--- src/rtl/debug_uart_arbiter.sv ---
// Debug UART arbiter: shares one uart_tx between buffered CPU writes and a
// valid/ready trace byte source, using round-robin grant and a send FSM.
//
// state   | meaning
// --------+-----------------------------------------------------------
// IDLE    | arbitrate; on grant pop FIFO or ack trace, latch the byte
// SEND    | uart_tx_en high for this single cycle
// WAIT_HI | wait for uart_tx_busy to rise; give up after BUSY_TIMEOUT
// WAIT_LO | wait for uart_tx_busy to fall, then back to IDLE
module debug_uart_arbiter #(
  parameter int FIFO_DEPTH   = 4,
  parameter int BUSY_TIMEOUT = 3
) (
  input  logic       clk,
  input  logic       rst,
  input  logic       cpu_wr,
  input  logic [7:0] cpu_data,
  input  logic       trace_valid,
  input  logic [7:0] trace_data,
  output logic       trace_ready,
  output logic       uart_tx_en,
  output logic [7:0] uart_tx_data,
  input  logic       uart_tx_busy,
  output logic       fifo_full,
  output logic       fifo_empty,
  output logic       arb_busy,
  output logic       overflow,
  input  logic       clr_overflow
);

  localparam int AW = $clog2(FIFO_DEPTH);
  localparam int CW = (BUSY_TIMEOUT > 1) ? $clog2(BUSY_TIMEOUT + 1) : 1;

  typedef enum logic [1:0] {
    S_IDLE,
    S_SEND,
    S_WAIT_HI,
    S_WAIT_LO
  } state_t;

  state_t        r_state;
  state_t        w_state_nxt;

  logic [7:0]    r_mem [FIFO_DEPTH];
  logic [AW-1:0] r_wr_ptr;
  logic [AW-1:0] r_rd_ptr;
  logic [AW:0]   r_count;

  logic [CW-1:0] r_tmo_cnt;
  logic [CW-1:0] w_tmo_cnt_nxt;
  logic          r_last_trace;
  logic          w_last_trace_nxt;
  logic [7:0]    r_tx_data;
  logic [7:0]    w_tx_data_nxt;
  logic          r_tx_en;
  logic          r_overflow;

  logic          w_push;
  logic          w_pop;
  logic          w_drop;
  logic          w_grant_cpu;
  logic          w_grant_trace;

  assign fifo_empty   = (r_count == '0);
  assign fifo_full    = (r_count == (AW + 1)'(FIFO_DEPTH));
  // A full FIFO still accepts a write when the arbiter pops in the same cycle.
  assign w_push       = cpu_wr && (!fifo_full || w_pop);
  assign w_drop       = cpu_wr && fifo_full && !w_pop;
  assign w_pop        = w_grant_cpu;
  assign trace_ready  = w_grant_trace;
  assign uart_tx_en   = r_tx_en;
  assign uart_tx_data = r_tx_data;
  assign overflow     = r_overflow;
  assign arb_busy     = !fifo_empty || (r_state != S_IDLE);

  // FIFO storage; pointers guard validity so no reset is needed here.
  always_ff @(posedge clk) begin
    if (w_push) begin
      r_mem[r_wr_ptr] <= cpu_data;
    end
  end

  // FIFO pointers and occupancy; pointers wrap naturally at FIFO_DEPTH.
  always_ff @(posedge clk) begin
    if (rst) begin
      r_wr_ptr <= '0;
      r_rd_ptr <= '0;
      r_count  <= '0;
    end else begin
      if (w_push) r_wr_ptr <= r_wr_ptr + 1'b1;
      if (w_pop)  r_rd_ptr <= r_rd_ptr + 1'b1;
      case ({w_push, w_pop})
        2'b10:   r_count <= r_count + 1'b1;
        2'b01:   r_count <= r_count - 1'b1;
        default: r_count <= r_count;
      endcase
    end
  end

  // Sticky drop flag; a new drop outranks a clear in the same cycle.
  always_ff @(posedge clk) begin
    if (rst) begin
      r_overflow <= 1'b0;
    end else if (w_drop) begin
      r_overflow <= 1'b1;
    end else if (clr_overflow) begin
      r_overflow <= 1'b0;
    end
  end

  // Round-robin grant, only evaluated while IDLE.
  always_comb begin
    w_grant_cpu   = 1'b0;
    w_grant_trace = 1'b0;
    if (r_state == S_IDLE) begin
      if (!fifo_empty && trace_valid) begin
        if (r_last_trace) w_grant_cpu   = 1'b1;
        else              w_grant_trace = 1'b1;
      end else if (!fifo_empty) begin
        w_grant_cpu = 1'b1;
      end else if (trace_valid) begin
        w_grant_trace = 1'b1;
      end
    end
  end

  // Send FSM next-state, byte latch and busy-rise timeout.
  always_comb begin
    w_state_nxt      = r_state;
    w_tmo_cnt_nxt    = r_tmo_cnt;
    w_last_trace_nxt = r_last_trace;
    w_tx_data_nxt    = r_tx_data;
    case (r_state)
      S_IDLE: begin
        if (w_grant_cpu) begin
          w_tx_data_nxt    = r_mem[r_rd_ptr];
          w_last_trace_nxt = 1'b0;
          w_state_nxt      = S_SEND;
        end else if (w_grant_trace) begin
          w_tx_data_nxt    = trace_data;
          w_last_trace_nxt = 1'b1;
          w_state_nxt      = S_SEND;
        end
      end
      S_SEND: begin
        w_tmo_cnt_nxt = '0;
        w_state_nxt   = S_WAIT_HI;
      end
      S_WAIT_HI: begin
        if (uart_tx_busy) begin
          w_state_nxt = S_WAIT_LO;
        end else if (r_tmo_cnt == CW'(BUSY_TIMEOUT - 1)) begin
          // uart_tx never acknowledged; the byte is silently abandoned.
          w_state_nxt = S_IDLE;
        end else begin
          w_tmo_cnt_nxt = r_tmo_cnt + 1'b1;
        end
      end
      S_WAIT_LO: begin
        if (!uart_tx_busy) w_state_nxt = S_IDLE;
      end
      default: w_state_nxt = S_IDLE;
    endcase
  end

  // FSM registers; the enable pulse is registered off the next state.
  always_ff @(posedge clk) begin
    if (rst) begin
      r_state      <= S_IDLE;
      r_tmo_cnt    <= '0;
      r_last_trace <= 1'b1;
      r_tx_data    <= 8'h00;
      r_tx_en      <= 1'b0;
    end else begin
      r_state      <= w_state_nxt;
      r_tmo_cnt    <= w_tmo_cnt_nxt;
      r_last_trace <= w_last_trace_nxt;
      r_tx_data    <= w_tx_data_nxt;
      r_tx_en      <= (w_state_nxt == S_SEND);
    end
  end

endmodule

--- config.mk ---
export PLATFORM = asap7
export DESIGN_NAME = debug_uart_arbiter
export DESIGN_NICKNAME = d
export VERILOG_FILES = /design/src/rtl/debug_uart_arbiter.sv
export SDC_FILE = /design/constraint.sdc
export NUM_CORES = 1
export LEC_CHECK = 0
export BUFFER_PORTS_ARGS = -buffer_cell BUFx2_ASAP7_75t_R
export CORE_ASPECT_RATIO = 1.75
export CORE_MARGIN = 1
export CORE_UTILIZATION = 50
export CORNER = TC
export CTS_CLUSTER_SIZE = 8
export DETAILED_ROUTE_END_ITERATION = 10
export PLACE_DENSITY = 0.72
export SLEW_MARGIN = 25
export SYNTH_ARGS = -nofsm -noshare
export SYNTH_HDL_FRONTEND = slang
export SYNTH_SLANG_ARGS = --single-unit
--- constraint.sdc ---
# times in ps, capacitances in fF
create_clock -name clk -period 340 [get_ports clk]
set_input_delay 68 -clock clk [delete_from_list [all_inputs] [get_ports clk]]
set_output_delay 68 -clock clk [all_outputs]
set_load 2 [all_outputs]
==> summary.md, run 1 <==
| Metric | Value |
|---|---|
| #FFs+latches synth | 56 |
| CP startpoint | r_state[0]$_SDFF_PP0_ |
| # nets final | 353 |
| Postcts setup bufs | 0 |
| Clock Sinks | 56 |
| Resized Gates After CTS | 0 |
| DRC Markers | 0 |
| Main synth FF type | DFFHQNx1 |
| Vias in the first global route | 2,541 |
| Die footprint | 119.6 µm² |
| Synth Instances | 304 |
| Critical-path cell list | AND2x2, OA211x2, BUFx2 |
| R2R Path Start | r_state[0]$_SDFF_PP0_ |
| Final cell count without fillers | 418 |
| WL per Instance | 1.545 µm |
| Max Fclk | 3.220 GHz |
| Min-delay src | rst |
| Endpoints failing hold | 0 |
| Syn Nets | 326 |
| Final Cycle Share | 91.35% |
| Maximum VDD drop | 0.003885 V |
| Crit-path slowest cell | DFFHQNx1 |
| Initial DRC count | 23 |
| # hold bufs at CTS | 0 |
| Total design power | 610.6 µW |
| Leakage power | 0.03629 µW |
| # diodes | 0 |
| Syn avg cell area | 0.1295 µm² |
| Largest net degree at the start of global routing | 33 |
| Yosys cell types | 30 |
| Critical path class | reg2out |
| Antenna Violating Nets Remaining | 0 |
| Detailed Route WL | 646 µm |
| Placer congestion estimate | 0.5082 |
| Root buffer cell | BUFx4 |
| Fillers | 421 |
| Clk buf depth | 2 |
| Vias per inst | 6.005 |
| Number of synthesis warnings | 1 |
| Via count | 2,510 |
| Grt ovf | 0 |
| Worst skew pair latency | 60 ps |
| Total GRT Usage | 7.099% |
| Clk slew on worst S/H paths | 30 ps |
| 1st-pass router iterations | 3 |
| Cell Rows | 43 |
| H-tree depth | 2 |
| Fin. max-slew vios | 0 |
| Core Area | 77.11 µm² |
| Cell Area, Placed | 42.87 µm² |
| Die width | 8.707 µm |
| Die Y | 13.74 µm |
| P&R area growth vs syn | 11.78% |
| Critical path required time | 272 ps |
| RSZ-0062 raised after global routing | no |
| Final Skew | 3.962 ps |
| Share of post-route cells with drive strength above 1 | 42.47% |
| Setup-failing EPs final | 0 |
| Setup TNS | 0 ps |
| Hold WC Path Type | in2reg |
| Crit end category | output port |
| Asr flop ratio synth | 0% |
| Status | complete, no violations |
| CTS buffer count | 5 |
| PortBufs | 35 |
| First-pass GRT wire length | 1102 µm |
| Max transition margin | 69.48% |
| Max-cap viol count | 0 |
| Final Core Density | 57.06% |
| # placed instances | 410 |
| Minimum clock period | 310.6 ps |
| CTS tree | done |
| Post-synthesis sequential area ratio | 41.48% |
| Crit path launch type | register |
| IO Count | 36 |
| Worst Max-Slew Pin Slew | 97.66 ps |
| Design Area, Final | 44.00 µm² |
| Cell Pwr Density | 13,880 mW/mm² |
| Post-Syn Area | 39.37 µm² |
| WP data arrival | 243 ps |
| Initial Util | 51.05% |
| Hpwl dp | 480.6 µm |
| Worst Path Max Fanout | 9 |
| Max incr delay on CP | 85 ps |
==> path summary, 6_finish.rpt <==
check | slack (ps) | cells past startpoint | to
max | 29 | 3 | trace_ready
min | 27 | 2 | r_count[0]$_SDFFE_PP0P_
max reg2reg | 49 | 4 | r_mem[3][4]$_DFFE_PP_
min reg2reg | 65 | 2 | r_mem[3][3]$_DFFE_PP_
==> where the power goes <==
group | total [µW] | leakage [µW] | switching, µW | internal, µW
clock network | 124 | 0.00152 | 60.0 | 64.2
logic | 182 | 0.0222 | 77.6 | 104
registers | 304 | 0.0126 | 34.5 | 270
total | 611 | 0.0363 | 172 | 438
==> state kept, by name, summed over array words and instances (netlist names), named ones only <==
name,flops
r_rd_ptr,2
uart_tx_data,8
overflow,1
r_last_trace,1
r_state,2
r_wr_ptr,2
uart_tx_en,1
r_mem,32
r_tmo_cnt,2
r_count,3
==> cells in the mapped netlist (2+ instances only) <==
| cell | number | share of area [%] |
|---|---|---|
| INVx1 | 39 | 4.3 |
| OR3x1 | 13 | 2.9 |
| AND4x1 | 3 | 0.78 |
| DFFHQNx1 | 56 | 41 |
| NOR2x1 | 5 | 1.1 |
| BUFx4f | 2 | 0.59 |
| NAND2x1 | 54 | 12 |
| AO21x2 | 9 | 2.3 |
| AND3x1 | 7 | 1.6 |
| AO21x1 | 5 | 1.1 |
| AO211x2 | 4 | 2.4 |
| AND2x2 | 7 | 1.6 |
| AO32x1 | 2 | 0.59 |
| BUFx2 | 7 | 1.3 |
| BUFx6f | 5 | 1.9 |
| OA21x2 | 38 | 9.9 |
| BUFx3 | 4 | 0.89 |
| XNOR2x2 | 2 | 0.81 |
| OR2x2 | 5 | 1.1 |
| OA211x2 | 26 | 7.7 |
| OAI21x1 | 2 | 0.59 |
==> cell families after synthesis <==
family,after synthesis,share of synthesized area (%)
AO/OA/AOI/OAI,89,25.67
XOR/XNOR,3,1.222
buffers and inverters,57,8.963
flip-flops,56,41.48
AND/OR/NAND/NOR,99,22.67
==> metrics by stage <==
stage	hold WS [ps]	setup slack, ps
after floorplan	64.30	72.61
after global placement	65.52	54.89
after detailed placement	65.24	52.14
after CTS	26.69	28.99
after global routing	24.52	21.18
final	26.61	29.40
==> routing by layer <==
| metal | wire length (µm) | global-route usage [%] |
|---|---|---|
| M4 | 38 | 2.437 |
| M3 | 347 | 15.52 |
| M6 | 0 | 0 |
| M5 | 20 | 2.834 |
| M7 | 0 | 0 |
| M2 | 240 | 13.59 |
==> worst max-delay path: cells and delay by family, from the launching register on <==
family / cells / cell delay [ps]
AOI/OAI and AO/OA: 1 / 35
DFF: 1 / 85
buffers and inverters: 1 / 23
and+or+nand+nor: 1 / 39
==> area by class of cell <==
class                      count  area, µm²  area share, %
timing repair buffer          38      2.814          6.395
multi-input combinational    191      19.51          44.33
clock buffer                   8      1.137          2.584
tap                           86      2.508          5.699
sequential                    56      16.33          37.11
inverter                      39      1.706          3.877
==> cell usage in the layout (no fill, tap or decap) <==
master and count:
AND2x2 7, AND3x1 7, AND3x2 1, AND4x1 3
AO211x2 4, AO21x1 5, AO21x2 9, AO221x1 1
AO32x1 2, AOI211x1 1, AOI21x1 1, BUFx2 36
BUFx24 1, BUFx3 3, BUFx4 5, BUFx4f 1
DFFHQNx1 56, INVx1 39, NAND2x1 54, NAND2x2 1
NOR2x1 5, NOR2x2 1, NOR3x1 1, OA211x2 26
OA21x2 38, OAI21x1 2, OR2x2 5, OR3x1 13
OR4x1 1, XNOR2x2 2, XOR2x2 1
Note: power is estimated with default switching activity, not from simulation.
==> run 2, diff against run 1 <==
==> constraint.sdc (replaced) <==
# times in ps, capacitances in fF
create_clock -name clk -period 344 [get_ports clk]
set_input_delay 68.8 -clock clk [delete_from_list [all_inputs] [get_ports clk]]
set_output_delay 68.8 -clock clk [all_outputs]
set_load 2 [all_outputs]
==> run 2 against run 1 <==
  * Total power shrank 5.3%
  * Final cell count is the same
  * Largest power group unchanged
  * Design area shrank 0.73%
  * Global-route usage shrank 0.28 points
  * Critical endpoint unchanged
==> summary.md, run 2 (synthesis results as in run 1) <==
| Metric | Value |
|---|---|
| WP data arrival | 241 ps |
| Worst Max-Slew Pin Slew | 98.97 ps |
| 1st-pass router iterations | 4 |
| Final cell count without fillers | 418 |
| Final Cycle Share | 90.10% |
| P&R area growth vs syn | 10.96% |
| Number of flip-flops in the largest register | 32 |
| M3 usage | 15.36% |
| GRT Max-Usage Layer | M3 |
| Hpwl dp | 475.3 µm |
| Setup-failing EPs final | 0 |
| # diodes | 0 |
| Worst Path Max Fanout | 9 |
| Fin. max-slew vios | 0 |
| Die Y | 13.74 µm |
| Status | complete, no violations |
| M4 routed WL | 35 µm |
| Initial DRC count | 21 |
| Max incr delay on CP | 84 ps |
| Critical-path cell list | AND2x2, OA211x2, BUFx2 |
| Setup TNS | 0 ps |
| CTS tree | done |
| Share of post-route cells with drive strength above 1 | 42.47% |
| DRC Markers | 0 |
| Core Area | 77.11 µm² |
| RSZ-0062 raised after global routing | no |
| Max transition margin | 69.07% |
| Largest Register | r_mem |
| Hold WC Path Type | in2reg |
| M4 Use GR | 1.990% |
| # hold bufs at CTS | 0 |
| Resized Gates After CTS | 0 |
| Final Skew | 3.468 ps |
| Maximum VDD drop | 0.003221 V |
| Multi-input logic area | 19.51 µm² |
| Crit-path slowest cell | DFFHQNx1 |
| Commonest cells after routing, fill and taps aside | 56 x DFFHQNx1, 54 x NAND2x1, 39 x INVx1, 38 x OA21x2, 35 x BUFx2 |
| Leakage power | 0.03572 µW |
| # placed instances | 410 |
| Vias in the first global route | 2,501 |
| Placer congestion estimate | 0.5054 |
| First-pass GRT wire length | 1060 µm |
| CTS buffer count | 5 |
| WL M2 | 234 µm |
| Critical path required time | 275 ps |
| Initial Util | 51.05% |
| Die footprint | 119.6 µm² |
| Cell Rows | 43 |
| Fillers | 421 |
| Max-cap viol count | 0 |
| Clk buf depth | 2 |
| Sequential Area | 16.33 µm² |
| WL per Instance | 1.524 µm |
| PortBufs | 35 |
| Clock Sinks | 56 |
| Root buffer cell | BUFx4 |
| Vias per inst | 6.043 |
| Commonest non-fill, non-tap cell in the layout | DFFHQNx1 |
| Total GRT Usage | 6.817% |
| Postcts setup bufs | 0 |
| Detailed Route WL | 637 µm |
| Crit end category | output port |
| Antenna Violating Nets Remaining | 0 |
| H-tree depth | 2 |
| Die width | 8.707 µm |
| Clk slew on worst S/H paths | 29 ps |
| Grt ovf | 0 |
| Max Fclk | 3.226 GHz |
| Crit path launch type | register |
| # nets final | 353 |
| Endpoints failing hold | 0 |
| Minimum clock period | 309.9 ps |
| Wire length on M3 | 346 µm |
| M2 Usage GRT | 12.87% |
| IO Count | 36 |
| Largest net degree at the start of global routing | 33 |
| Worst skew pair latency | 60 ps |
| Via count | 2,526 |
| Cell Pwr Density | 13,240 mW/mm² |
| Critical path class | reg2out |
[run 2: per-stage QoR]
step           hold slack (ps)  total power [µW]  util (%)  worst slack (ps)  area, µm²
4_1_cts                  27.43             581.5     56.65             32.45      43.68
5_1_grt                  25.69             598.6     56.65             24.91      43.68
6_report                 28.91             578.3     56.65             34.06      43.68
3_3_place_gp             65.53             487.1     55.59             58.12      42.87
3_5_place_dp             65.53             489.5     55.59             55.52      42.87
2_1_floorplan            64.30             470.1         -             76.61      39.37
[run 2: area by class of cell]
type	count	area share [%]
multi-input cells	191	44.66
inverters	39	3.905
clock buffers	7	1.702
clock inverters	1	0.1669
repair buffers	38	6.442
well taps	86	5.741
flip-flops and latches	56	37.38
[run 2: critical path, delay by kind of cell (launching register included)]
kind | cells | cell delay [ps]
buffers and inverters | 1 | 23
and+or+nand+nor | 1 | 39
DFF | 1 | 84
AOI/OAI and AO/OA | 1 | 35
[run 2: report_power, final]
part,internal [µW],switching (µW),leakage [µW]
Clock,38.4,59.9,0.000946
Sequential,267,34.2,0.0126
Combinational,103,76.1,0.0222
[run 2: worst paths after layout]
check | start | endpoint | slack, ps | cells after the start
worst max-delay path | r_state[0]$_SDFF_PP0_ | trace_ready | 34 | 3
worst min register to register | r_mem[3][1]$_DFFE_PP_ | r_mem[3][1]$_DFFE_PP_ | 65 | 2
worst max register to register | r_state[0]$_SDFF_PP0_ | r_mem[3][4]$_DFFE_PP_ | 56 | 4
worst min-delay path | rst | r_count[0]$_SDFFE_PP0P_ | 29 | 2
[run 2: routing by layer]
| layer | share of wire [%] | vias to the layer above |
|---|---|---|
| M7 | 0 | - |
| M6 | 0 | 0 |
| M5 | 3.1 | 0 |
| M4 | 5.5 | 20 |
| M3 | 54 | 88 |
| M2 | 37 | 1354 |
| M1 | - | 1064 |
